$ cat src/rtl/icache_pkg.sv
// icache_pkg: shared types and geometry for the direct-mapped instruction cache
package icache_pkg;
    localparam int ICACHE_SETS  = 16;
    localparam int ICACHE_IDX_W = $clog2(ICACHE_SETS);
    localparam int ICACHE_TAG_W = 32 - ICACHE_IDX_W - 2;
    typedef enum logic {IDLE, FILL} icache_state_t;
    typedef struct packed {
        logic [ICACHE_TAG_W-1:0] tag;
        logic [ICACHE_IDX_W-1:0] idx;
        logic [1:0]              bytoff;
    } icachef_t;
    typedef struct packed {
        logic                    valid;
        logic [ICACHE_TAG_W-1:0] tag;
        logic [31:0]             data;
    } icache_frame_t;
endpackage

$ cat src/rtl/icache_if.sv
// icache_if: fetch-side and memory-controller-side signals of the instruction cache
interface icache_if;
    logic        imemREN;
    logic [31:0] imemaddr;
    logic        ihit;
    logic [31:0] imemload;
    logic        iREN;
    logic [31:0] iaddr;
    logic        iwait;
    logic [31:0] iload;
    logic [31:0] hit_count;
    logic [31:0] miss_count;
    modport slave (
        input  imemREN, imemaddr, iwait, iload,
        output ihit, imemload, iREN, iaddr, hit_count, miss_count
    );
    modport master (
        output imemREN, imemaddr, iwait, iload,
        input  ihit, imemload, iREN, iaddr, hit_count, miss_count
    );
endinterface

$ cat src/rtl/icache.sv
// icache: direct-mapped read-only instruction cache with single-word fills and hit/miss counters
module icache
    import icache_pkg::*;
(
    input logic     CLK,
    input logic     nRST,
    icache_if.slave cif
);
    icache_state_t           state, next_state;
    icache_frame_t           frames [ICACHE_SETS];
    icachef_t                miss_addr;
    logic [ICACHE_TAG_W-1:0] req_tag;
    logic [ICACHE_IDX_W-1:0] req_idx;
    logic [31:0]             hits, misses;
    logic                    hit, miss, fill_done;

    assign req_tag   = cif.imemaddr[31:ICACHE_IDX_W+2];
    assign req_idx   = cif.imemaddr[ICACHE_IDX_W+1:2];
    assign hit       = cif.imemREN && frames[req_idx].valid && frames[req_idx].tag == req_tag;
    assign miss      = state == IDLE && cif.imemREN && !hit;
    assign fill_done = state == FILL && !cif.iwait;

    always_ff @(posedge CLK, negedge nRST)
        if (!nRST) state <= IDLE;
        else       state <= next_state;

    always_comb next_state = miss ? FILL : fill_done ? IDLE : state;

    always_comb begin
        cif.ihit       = hit;
        cif.imemload   = hit ? frames[req_idx].data : '0;
        cif.iREN       = state == FILL;
        cif.iaddr      = state == FILL ? miss_addr : '0;
        cif.hit_count  = hits;
        cif.miss_count = misses;
    end

    // Lookup stays live during FILL, so a redirect to a resident word still hits
    always_ff @(posedge CLK, negedge nRST)
        if (!nRST) begin
            miss_addr <= '0;
            hits      <= '0;
            misses    <= '0;
            for (int i = 0; i < ICACHE_SETS; i++) frames[i] <= '0;
        end else begin
            if (hit) hits <= hits + 32'd1;
            if (miss) begin
                miss_addr <= '{tag: req_tag, idx: req_idx, bytoff: 2'b00};
                misses    <= misses + 32'd1;
            end
            if (fill_done) frames[miss_addr.idx] <= '{valid: 1'b1, tag: miss_addr.tag, data: cif.iload};
        end
endmodule

$ cat src/flat_wrapper.sv
// flat-port wrapper written by rule: the top's interface ports become plain ports
module icache_flat import icache_pkg::*;
  (CLK, nRST, cif_imemREN, cif_imemaddr, cif_iwait, cif_iload, cif_ihit, cif_imemload, cif_iREN, cif_iaddr, cif_hit_count, cif_miss_count);
  icache_if cif_i ();
  input logic CLK;
  input logic nRST;
  input wire logic [$bits(cif_i.imemREN)-1:0] cif_imemREN;
  input wire logic [$bits(cif_i.imemaddr)-1:0] cif_imemaddr;
  input wire logic [$bits(cif_i.iwait)-1:0] cif_iwait;
  input wire logic [$bits(cif_i.iload)-1:0] cif_iload;
  output wire logic [$bits(cif_i.ihit)-1:0] cif_ihit;
  output wire logic [$bits(cif_i.imemload)-1:0] cif_imemload;
  output wire logic [$bits(cif_i.iREN)-1:0] cif_iREN;
  output wire logic [$bits(cif_i.iaddr)-1:0] cif_iaddr;
  output wire logic [$bits(cif_i.hit_count)-1:0] cif_hit_count;
  output wire logic [$bits(cif_i.miss_count)-1:0] cif_miss_count;
  assign cif_i.imemREN = cif_imemREN;
  assign cif_i.imemaddr = cif_imemaddr;
  assign cif_i.iwait = cif_iwait;
  assign cif_i.iload = cif_iload;
  assign cif_ihit = cif_i.ihit;
  assign cif_imemload = cif_i.imemload;
  assign cif_iREN = cif_i.iREN;
  assign cif_iaddr = cif_i.iaddr;
  assign cif_hit_count = cif_i.hit_count;
  assign cif_miss_count = cif_i.miss_count;
  icache u_core (.CLK(CLK), .nRST(nRST), .cif(cif_i));
endmodule
$ cat config.mk
export PLATFORM = asap7
export DESIGN_NAME = icache_flat
export DESIGN_NICKNAME = d
export VERILOG_FILES = /design/src/rtl/icache_pkg.sv /design/src/rtl/icache_if.sv /design/src/rtl/icache.sv /design/src/flat_wrapper.sv
export SDC_FILE = /design/constraint.sdc
export NUM_CORES = 1
export LEC_CHECK = 0
export BUFFER_PORTS_ARGS = -buffer_cell BUFx2_ASAP7_75t_R
export CAP_MARGIN = 10
export CORE_MARGIN = 1
export CORE_UTILIZATION = 35
export CORNER = BC
export CTS_CLUSTER_SIZE = 12
export DETAILED_ROUTE_END_ITERATION = 12
export PLACE_DENSITY = 0.62
export SLEW_MARGIN = 40
export SYNTH_ARGS = -nofsm -noshare
export SYNTH_HDL_FRONTEND = slang
export SYNTH_SLANG_ARGS = --single-unit
$ cat constraint.sdc
# times in ps, capacitances in fF
create_clock -name CLK -period 380 [get_ports CLK]
set_input_delay 0 -clock CLK [delete_from_list [all_inputs] [get_ports CLK]]
set_output_delay 0 -clock CLK [all_outputs]
set_load 10 [all_outputs]
Word level (Yosys, flattened, before mapping)
Cells that the tools add are included.

storage, ports and cells
  bits in registers = 1,039
  input port bits = 68
  output and inout port bits = 130

cells by class
  add/subtract/negate cells = 2
  $lt $le $gt $ge = 3
  equal/unequal tests = 1
  multiplexer cells = 10
  bitwise gates (word level) = 3
  reduce and logical (&&, ||, !) cells = 9

operators with widths
  operator                                                               number
  944-bit bitwise mux                                                    1
  59-bit binary-select mux with 4-bit select                             1
  59-bit demux with 4-bit select                                         1
  59-bit 2-to-1 mux                                                      3
  32-bit by 1-bit adder with 32-bit output (second input constant)       2
  32-bit 2-to-1 mux                                                      2
  26-bit equality test                                                   1
  5-bit greater-or-equal comparator (second input constant)              2
  4-bit inverter with 5-bit output                                       2
  1-bit logical AND                                                      6
  5-bit by 1-bit < comparator with 1-bit output (second input constant)  1
  1-bit logical NOT                                                      2
  1-bit 2-to-1 mux                                                       2
  2-bit nonzero test                                                     1
  1-bit inverter                                                         1

Logic depth before layout (Yosys ltp)
Gate-level depths: netlist of the first run.

  depth in word-level cells = 9
  mapped depth = 16
  mapped depth without buffers = 10

Worst setup path after synthesis of the first run
OpenSTA, ideal clock, no wires.

  path kind = reg-to-reg
  from = reg u_core.misses[0], in the netlist u_core.cif.miss_count[0]
  to = reg u_core.misses[31], in the netlist u_core.cif.miss_count[31]
  setup time = 16.0 ps
  data arrival time = 337.1 ps
  setup slack = 26.9 ps
  cell stages (with the launch flop) = 11
  path through = DFFASRHQNx1 OR5x1 OR2x2 OR4x2 OR4x2 OR3x2 OR3x2 OR3x2 OR4x1 OR5x1 XNOR2x1

between the ends
  longest elaborated chain between the ends = 1

ends and longest elaborated chain
  what                                      RTL line      source
  from (decl)                               icache.sv:14  logic [31:0] hits, misses;
  from (signal assigned)                    icache.sv:49  misses <= misses + 32'd1;
  32-bit by 1-bit adder with 32-bit output  icache.sv:49

Every way passes these cells.
A chain may end at the register's enable or synchronous reset.

Final worst setup path of the first run
  from = reg u_core.frames[814] (netlist bit)
  to = out cif_imemload[20]

between the ends
  longest elaborated chain between the ends = 6

ends and longest elaborated chain
  what                                                   RTL line            source
  from (decl)                                            icache.sv:10        icache_frame_t frames [ICACHE_SETS];
  from (signal, indexed assignment)                      icache.sv:51        if (fill_done) frames[miss_addr.idx] <= '{valid: 1'b1, tag: miss_addr.tag, data: cif.iload};
  59-bit binary-select mux with 4-bit select             icache.sv:19        assign hit = cif.imemREN && frames[req_idx].valid && frames[req_idx].tag == req_tag;
  59-bit 2-to-1 mux (implied by the code) (2 in series)  icache.sv:19
  26-bit equality test                                   icache.sv:19
  1-bit logical AND                                      icache.sv:19
  32-bit 2-to-1 mux                                      icache.sv:31        cif.imemload = hit ? frames[req_idx].data : '0;
  to (decl)                                              flat_wrapper.sv:12  output wire logic [$bits(cif_i.imemload)-1:0] cif_imemload;

Every way passes these cells. The select of a mux whose other input is x is not followed.

==> results of run 1 <==
[tightest hold or removal path: cells and delay by family]
kind	cells	cell delay, ps
AOI/OAI and AO/OA	1	16
buffers and inverters	7	88
[stage by stage]
step	cells	worst slack [ps]
2_1_floorplan	6720	26.89
3_3_place_gp	7011	7.349
3_5_place_dp	7012	3.300
4_1_cts	7574	-34.53
5_1_grt	7580	-39.73
6_report	7580	-26.28
[path summary, 6_finish.rpt]
check                                             to
setup / recovery                    cif_imemload[20]
hold / removal                   u_core.miss_addr[7]
setup reg to reg           u_core.cif.miss_count[14]
hold reg to reg                   u_core.frames[520]
max in group asynchronous         u_core.frames[246]
min in group asynchronous         u_core.frames[619]
[kinds of logic after synthesis]
kind of cell    count (synthesis)  share of synthesized area
other cells                     2                  0.0001079
compound gates               1718                     0.2228
xor+xnor                       83                    0.01649
buf+inv                      1035                    0.07713
simple gates                 1804                     0.1977
flops                        1039                     0.4858
[flip-flops by register name, summed over array words and instances, names as in the netlist]
name and flops:
u_core.frames 944, u_core.cif.hit_count 32, u_core.cif.miss_count 32, u_core.miss_addr 30, u_core.cif.iREN 1
[layout make-up]
class / count / area (µm²) / share of cell area
clock buffers: 96 / 40.94 / 0.04314
clock inverters: 8 / 2.799 / 0.002949
inverters: 477 / 20.97 / 0.02209
multi-input cells: 3605 / 355.4 / 0.3744
flip-flops and latches: 1039 / 393.9 / 0.4150
well taps: 443 / 12.92 / 0.01361
tie cells: 1041 / 45.53 / 0.04798
repair buffers: 871 / 76.72 / 0.08083
[routing by layer]
metal	GRT usage	part of all wire	wire [µm]	vias up
M7	0	0.00025	6	-
M6	0	0.00017	4	2
M5	0.01740	0.021	488	6
M4	0.02474	0.13	3038	385
M3	0.2274	0.49	11730	4870
M2	0.2724	0.36	8534	36176
M1	-	-	-	20964
[power by group through the flow]
stage                     registers, W  clock network [W]  logic [W]
after floorplan                0.00745                  0    0.00415
after global placement         0.00772                  0    0.00455
after detailed placement       0.00773                  0    0.00460
after CTS                      0.00765            0.00505    0.00484
after global routing           0.00773            0.00519    0.00510
final                          0.00765            0.00503    0.00489
[placed cells by master, fill, tap and decap left out, drive strengths merged, types with 69 or more instances in the layout]
master        n
DFFASRHQN  1039
TIEHI      1039
BUF         967
AO21        682
AND3        563
NAND2       508
INV         479
OA211       392
AOI21       379
NOR2        377
OA21        136
AND2        123
OR3         122
XNOR2        78
OAI21        69
[repair_timing]
action | 4_1_cts | 5_1_grt
pin swaps | 17 | 1
resized for setup | 113 | 2
setup endpoints to repair | 33 | 88
hold endpoints to repair | 1250 | 0
hold buffers | 433 | 0
gates cloned | 3 | 0
setup buffers | 23 | 2
==> impl_metrics.py, run 1 <==
metrics = {
    "outcome": {
        "status": "finished, violations left",
        "violations": "negative setup slack",
    },
    "finish": {
        "nNetsFinal": 7199,
        "fin_util": 0.4132,
        "fillers": 10938,
        "area_growth_pct": 17.06,
        "antenna_cells": 0,
        "drive_above_1_share": 0.2533,
        "finalInstanceArea_um2": 949.1,
    },
    "timing": {
        "worst_slack_ps": -26.28,
        "fmax_mhz": 2461,
        "max_slew.worst_pin.slew_ps": 206.6,
        "tns_ps": -688.2,
        "finalSetupViolations": 36,
        "drv_slew": 0,
        "maxSlewHeadroom": 0.3545,
        "finalHoldViolations": 0,
        "fin_crit_sh": 1.069,
        "rsz0062_at_grt": "yes",
        "finalClockSkew_ps": 14.52,
        "holdWs_ps": 13.87,
        "fin_crit_ps": 406.3,
    },
    "clock_tree": {
        "clkTransAtPathRegs_ps": 11,
        "clock_path_buffers": 3,
        "clock_latency_ps": 86,
        "cts-root-buf": "BUFx16f",
        "numCtsBuffers": 96,
        "clock_sinks": 1039,
        "h-tree-depth": 3,
        "cts_tree": "done",
    },
    "pwr": {
        "p_seq_frac": 0.435,
        "clkPwrFrac": 0.286,
        "internal-power_w": 0.01220,
        "p_total_w": 0.01758,
        "power_density_mw_per_mm2": 18520,
        "irDropWorstVdd_mv": 7.186,
        "static-leakage-power_nw": 513.0,
        "switching_share": 0.3058,
        "comb_power_share": 0.278,
        "switching_power_w": 0.005376,
    },
    "floorplanning": {
        "placementRows": 177,
        "core-area_mm2": 0.002297,
        "initial_utilization": 0.3530,
        "die_h_um": 50.13,
        "die_x_um": 50.13,
        "die_area_mm2": 0.002513,
        "num_io_pins": 198,
    },
    "synthesis": {
        "syn_area_per_cell_um2": 0.1427,
        "synth.distinct_cells": 46,
        "synthTopCellsByCount": "DFFASRHQNx1 (1,039), AO21x1 (682), AND3x1 (563)",
        "synth-async-reset-ratio": 1.000,
        "syn_inst": 5681,
        "synth_top_cell_by_area": "DFFASRHQNx1",
        "synth.cell_area_um2": 810.8,
        "ys_top_cells_by_area": "DFFASRHQNx1 (49%), AO21x1 (7.4%), AND3x1 (6.1%), OA211x2 (5.6%), NAND2x1 (5.5%)",
        "ys_seq_area_frac": 0.4858,
        "yosysTopAreaCellShare": 0.4858,
        "synth_most_common_cell": "DFFASRHQNx1",
        "synth.ff_latch_count": 1039,
        "ys.flop_type": "DFFASRHQNx1",
        "synth_warnings": 1,
    },
    "critical_path": {
        "worst_ep_required_time_ps": 380,
        "crit_path_start_kind": "flip-flop",
        "critPathCaptureType": "primary output",
        "startpoint": "u_core.frames[814]",
        "reg2reg_depth": 14,
        "cpMostUsedCell": "BUFx6f",
        "path_cells": "NAND2x1 -> OA211x2 -> OR3x1 -> AND4x1 -> OR4x1 -> AOI211x1 -> AND5x1 -> AND4x2 -> BUFx6f -> BUFx12f -> OA21x2 -> BUFx6f",
        "r2r_slack_ps": -2,
        "crit_slowest_cell": "DFFASRHQNx1",
        "critical_path_depth": 12,
        "max_stage_delay_ps": 44,
        "crit_type": "reg2out",
        "r2r-start": "u_core.frames[814]",
        "path_delay_family": "simple AND/OR/NAND/NOR gates",
        "crit_buf_inv": 3,
        "crit_fanout": 8,
        "crit_arrival_ps": 406,
    },
    "route": {
        "wl_mm": 23.80,
        "firstDrtPassIters": 4,
        "num_vias": 62403,
        "ant_nets": 0,
        "vias_per_cell": 8.233,
        "drt_iter0_drc": 1711,
        "wl_per_cell_um": 3.140,
        "drc": 0,
    },
    "placed_design": {
        "placed_cell_area_um2": 866.5,
        "dpl.hpwl_mm": 14.45,
        "port_buffers": 193,
        "routabilityCongestion": 0.5822,
    },
    "global_routing": {
        "overflow": 0,
        "first_global_vias": 53449,
        "grt_usage": 0.1109,
        "grt_max_degree": 103,
        "grt_pass1_wl_mm": 34.31,
    },
    "min_path": {
        "holdCritPathClass": "in2reg",
        "hp-start": "cif_imemaddr[7]",
        "whs_path_depth": 8,
    },
    "job": {
        "drv_cap": 0,
    },
}
Power figures use the tool's default switching activity.
==> inputs of run 2 (changes only) <==
GPL_TIMING_DRIVEN = 0   (was default)
==> impl_metrics.py, run 2 (synthesis gave the netlist of run 1 again) <==
metrics = {
    "outcome": {
        "status": "finished, violations left",
        "violations": "negative setup slack",
    },
    "pwr": {
        "static-leakage-power_nw": 527.6,
        "irDropWorstVdd_mv": 8.008,
        "power_density_mw_per_mm2": 18440,
        "p_total_w": 0.01793,
    },
    "timing": {
        "drv_slew": 0,
        "finalClockSkew_ps": 11.46,
        "finalSetupViolations": 33,
        "maxSlewHeadroom": 0.3533,
        "holdWs_ps": 9.240,
        "rsz0062_at_grt": "yes",
        "fin_crit_ps": 418.8,
        "worst_slack_ps": -38.84,
        "finalHoldViolations": 0,
        "max_slew.worst_pin.slew_ps": 206.9,
        "fmax_mhz": 2388,
        "fin_crit_sh": 1.102,
    },
    "route": {
        "wl_mm": 29.96,
        "ant_nets": 0,
        "firstDrtPassIters": 4,
        "vias_per_cell": 8.594,
        "drt_iter0_drc": 1892,
        "drc": 0,
        "num_vias": 68438,
        "wl_per_cell_um": 3.763,
    },
    "finish": {
        "fillers": 11137,
        "final_common_cell": "BUFx2",
        "drive_above_1_share": 0.2892,
        "largest_reg_flops": 944,
        "finalInstanceArea_um2": 972.6,
        "antenna_cells": 0,
        "mostFrequentLayoutCells": "BUFx2 (1,129), DFFASRHQNx1 (1,039), TIEHIx1 (1,039)",
        "largest_register": "u_core.frames",
        "nNetsFinal": 7582,
        "stdcell_count": 7963,
        "area_growth_pct": 19.96,
    },
    "clock_tree": {
        "clkTransAtPathRegs_ps": 10,
        "clock_sinks": 1039,
        "h-tree-depth": 3,
        "cts-root-buf": "BUFx16f",
        "clock_path_buffers": 3,
        "cts_tree": "done",
        "numCtsBuffers": 96,
        "clock_latency_ps": 84,
    },
    "floorplanning": {
        "placementRows": 177,
        "die_area_mm2": 0.002513,
        "num_io_pins": 198,
        "initial_utilization": 0.3530,
        "die_h_um": 50.13,
        "die_x_um": 50.13,
        "core-area_mm2": 0.002297,
    },
    "critical_path": {
        "cpMostUsedCell": "BUFx6f",
        "crit_fanout": 4,
        "critical_path_depth": 13,
        "crit_slowest_cell": "DFFASRHQNx1",
        "max_stage_delay_ps": 49,
        "r2r_slack_ps": 4,
        "reg2reg_depth": 14,
        "crit_buf_inv": 4,
        "r2r-end": "u_core.miss_addr[30]",
        "worst_ep_required_time_ps": 380,
        "crit_path_start_kind": "flip-flop",
        "path_delay_family": "simple AND/OR/NAND/NOR gates",
        "r2r-start": "u_core.frames[271]",
        "critPathCaptureType": "primary output",
        "path_cells": "NAND2x1 -> OA211x2 -> NOR2x1 -> XNOR2x2 -> AO21x1 -> AND4x1 -> AND5x1 -> AND4x2 -> BUFx3 -> BUFx6f -> BUFx12f -> OA21x2 -> BUFx6f",
        "crit_arrival_ps": 419,
        "crit_type": "reg2out",
    },
    "placed_design": {
        "placed_cell_area_um2": 888.2,
        "pre_cts_ws_ps": -62.44,
        "routabilityCongestion": 0.6465,
        "dpl.hpwl_mm": 21.20,
        "port_buffers": 189,
        "dp_cells": 7368,
    },
    "min_path": {
        "holdCritPathClass": "in2async",
    },
    "job": {
        "drv_cap": 0,
    },
    "global_routing": {
        "grt_pass1_wl_mm": 40.55,
        "overflow": 0,
        "grt_usage": 0.1380,
        "first_global_vias": 56960,
        "grt_max_degree": 79,
    },
}
run 2: changes by cell type in the layout (fill, tap and decap cells not counted), sizes merged:
cell     before   now
INV         479   481
CKINVDC       6     2
BUF         967  1352
run 2: tightest hold or removal path, delay by kind of cell:
family | cells | cell delay, ps
buffers and inverters | 6 | 117
run 2: what timing repair did:
item                                   in CTS  in global routing
hold buffers                              457                  1
setup buffers                              26                  6
setup endpoints to repair                  33                 82
gates cloned                                3                  0
endpoints found under the hold margin     839                  4
pin swaps                                  25                 14
resized for setup                         125                 24
run 2: per-layer routing:
layer,vias to the layer above,share of wire,wire [µm],global-route usage
M1,21732,-,-,-
M2,38601,0.32,9680,0.3179
M3,7282,0.46,13800,0.2667
M4,788,0.18,5358,0.06224
M5,35,0.036,1079,0.03375
M6,0,0.0015,45,0.0008575
M7,-,0,0,0
run 2: layout make-up:
| type | count | area (µm²) | area share |
|---|---|---|---|
| Tap cell | 443 | 12.92 | 0.01328 |
| Inverter | 477 | 20.92 | 0.02151 |
| Multi-Input combinational cell | 3605 | 354.5 | 0.3645 |
| Sequential cell | 1039 | 393.9 | 0.4049 |
| Tie cell | 1041 | 45.53 | 0.04681 |
| Clock inverter | 6 | 1.516 | 0.001559 |
| Clock buffer | 98 | 41.82 | 0.04299 |
| Timing Repair Buffer | 698 | 58.55 | 0.06020 |
| Buffer | 556 | 42.97 | 0.04418 |
run 2: worst max path at each step:
| stage | startpoint | to |
|---|---|---|
| 2_1_floorplan | u_core.cif.miss_count[0] | u_core.cif.miss_count[31] |
| 3_3_place_gp | nRST | u_core.frames[669] |
| 3_5_place_dp | cif_imemaddr[3] | cif_imemload[9] |
| 4_1_cts | u_core.frames[280] | cif_imemload[9] |
| 5_1_grt | u_core.frames[280] | cif_imemload[9] |
| 6_report | u_core.frames[271] | cif_imemload[1] |
run 2: where the power goes:
part	internal, W	switching [W]	total [W]
sequential	0.00636	0.00117	0.00753
combinational	0.00258	0.00274	0.00532
clock	0.00337	0.00171	0.00508
run 2: metrics by stage:
step                utilization  setup TNS [ps]
floorplan                     -               0
global placement         0.3844        -1033780
detailed placement       0.3867           -3091
CTS                      0.4228           -1689
global route             0.4235           -1573
finish                   0.4235           -1100
==> inputs of run 3 (changes only) <==
SETUP_SLACK_MARGIN = 15.0   (was default)
clock period = 500 ps   (was 380 ps; I/O delays follow)
==> impl_metrics.py, run 3 (synthesis gave the netlist of run 1 again) <==
metrics = {
    "route": {
        "vias_per_cell": 8.600,
        "num_vias": 68209,
        "drc": 0,
        "ant_nets": 0,
        "wl_mm": 29.82,
        "drt_iter0_drc": 2012,
        "wl_per_cell_um": 3.760,
        "firstDrtPassIters": 5,
    },
    "timing": {
        "drv_slew": 0,
        "rsz0062_at_grt": "no",
        "maxSlewHeadroom": 0.3612,
        "finalSetupViolations": 0,
        "max_slew.worst_pin.slew_ps": 204.4,
        "finalHoldViolations": 0,
        "fmax_mhz": 2140,
        "holdWs_ps": 8.773,
        "finalClockSkew_ps": 12.31,
        "fin_crit_ps": 467.3,
        "fin_crit_sh": 0.9347,
    },
    "pwr": {
        "p_total_w": 0.01361,
        "irDropWorstVdd_mv": 6.101,
        "power_density_mw_per_mm2": 14100,
        "static-leakage-power_nw": 516.3,
    },
    "placed_design": {
        "dpl.hpwl_mm": 21.20,
        "routabilityCongestion": 0.6465,
        "placed_cell_area_um2": 888.2,
        "port_buffers": 189,
        "dp_cells": 7368,
    },
    "floorplanning": {
        "die_area_mm2": 0.002513,
        "die_x_um": 50.13,
        "num_io_pins": 198,
        "initial_utilization": 0.3530,
        "die_h_um": 50.13,
        "core-area_mm2": 0.002297,
        "placementRows": 177,
    },
    "critical_path": {
        "startpoint": "u_core.frames[280]",
        "crit_arrival_ps": 467,
        "crit_type": "reg2out",
        "crit_fanout": 10,
        "critPathCaptureType": "primary output",
        "crit_slowest_cell": "DFFASRHQNx1",
        "max_stage_delay_ps": 48,
        "cpMostUsedCell": "AND5x1",
        "crit_path_start_kind": "flip-flop",
        "path_cells": "NAND2x1 -> OA211x2 -> OR3x1 -> AO33x2 -> OAI21x1 -> AND5x1 -> AND5x1 -> AND4x1 -> BUFx6f -> BUFx3 -> BUFx4f -> OA21x2 -> BUFx2",
        "r2r-start": "u_core.frames[280]",
        "worst_ep_required_time_ps": 500,
    },
    "finish": {
        "stdcell_count": 7931,
        "finalInstanceArea_um2": 965.1,
        "area_growth_pct": 19.03,
        "fin_util": 0.4202,
        "largest_reg_flops": 944,
        "mostFrequentLayoutCells": "BUFx2 (1,165), DFFASRHQNx1 (1,039), TIEHIx1 (1,039)",
        "antenna_cells": 0,
        "drive_above_1_share": 0.2858,
        "fillers": 11136,
        "final_common_cell": "BUFx2",
        "largest_register": "u_core.frames",
        "nNetsFinal": 7550,
    },
    "clock_tree": {
        "cts-root-buf": "BUFx16f",
        "numCtsBuffers": 96,
        "h-tree-depth": 3,
        "clock_sinks": 1039,
        "cts_setup_buffers": 0,
        "cts_tree": "done",
        "clock_latency_ps": 84,
        "clock_path_buffers": 3,
        "clkTransAtPathRegs_ps": 10,
    },
    "job": {
        "drv_cap": 0,
    },
    "global_routing": {
        "first_global_vias": 56737,
        "grt_max_degree": 79,
        "overflow": 0,
        "grt_pass1_wl_mm": 40.36,
        "grt_usage": 0.1373,
    },
    "min_path": {
        "holdCritPathClass": "in2async",
    },
    "outcome": {
        "status": "complete, no violations",
    },
}
==> run 3: cell types whose count changed in the layout (fill, tap and decap cells not counted), moves of 2 or more <==
cell / before / now
BUFx12f: 12 / 1
AND3x1: 561 / 563
BUFx6f: 36 / 3
BUFx4f: 5 / 3
BUFx3: 54 / 33
BUFx2: 1129 / 1165
==> run 3: path summary, 6_finish.rpt <==
path                                         to  cells after the start  slack (ps)
max                             cif_imemload[7]                     13          33
min                          u_core.frames[704]                      6           9
max reg2reg                u_core.miss_addr[28]                     14          98
min reg2reg                  u_core.frames[520]                      1          39
max in group asynchronous    u_core.frames[490]                     11         141
min in group CLK            u_core.miss_addr[7]                      8          15
==> run 3: where the power goes <==
part	switching, W	internal, W
combinational	0.00207	0.00194
clock	0.00130	0.00256
sequential	0.000896	0.00484
==> run 3: through the flow <==
stage               TNS (ps)  setup WS, ps
floorplan                  0         146.9
global placement     -905685         -1033
detailed placement         0         57.56
CTS                        0         15.87
global route               0         16.31
finish                     0         32.66
==> run 3: critical path: cells and delay by family, from the launching register on <==
kind | cells | cell delay, ps
flip-flops | 1 | 48
buffers and inverters | 4 | 96
AND/OR/NAND/NOR | 5 | 121
AO/OA/AOI/OAI | 4 | 96
==> run 3: cell type report <==
class	instances	area, µm²	share of cell area
clock inverter	6	1.516	0.001571
clock buffer	98	41.82	0.04333
inverter	477	20.92	0.02168
sequential	1039	393.9	0.4081
buffer	558	41.67	0.04318
timing repair buffer	664	52.50	0.05440
tap	443	12.92	0.01339
tie	1041	45.53	0.04718
multi-input combinational	3605	354.3	0.3671
==> run 3: routing by layer <==
metal | wire [µm] | global-route usage | up-vias
M7 | 3 | 0 | -
M5 | 1082 | 0.03355 | 36
M3 | 13720 | 0.2653 | 7226
M1 | - | - | 21668
M6 | 43 | 0.001029 | 2
M4 | 5344 | 0.06066 | 754
M2 | 9624 | 0.3173 | 38523
==> run 3: repair_timing <==
| item | in CTS | in global routing |
|---|---|---|
| endpoints found under the setup margin | 11 | 4 |
| hold buffers | 458 | 1 |
| resized for setup | 2 | 2 |
| hold endpoints to repair | 839 | 4 |
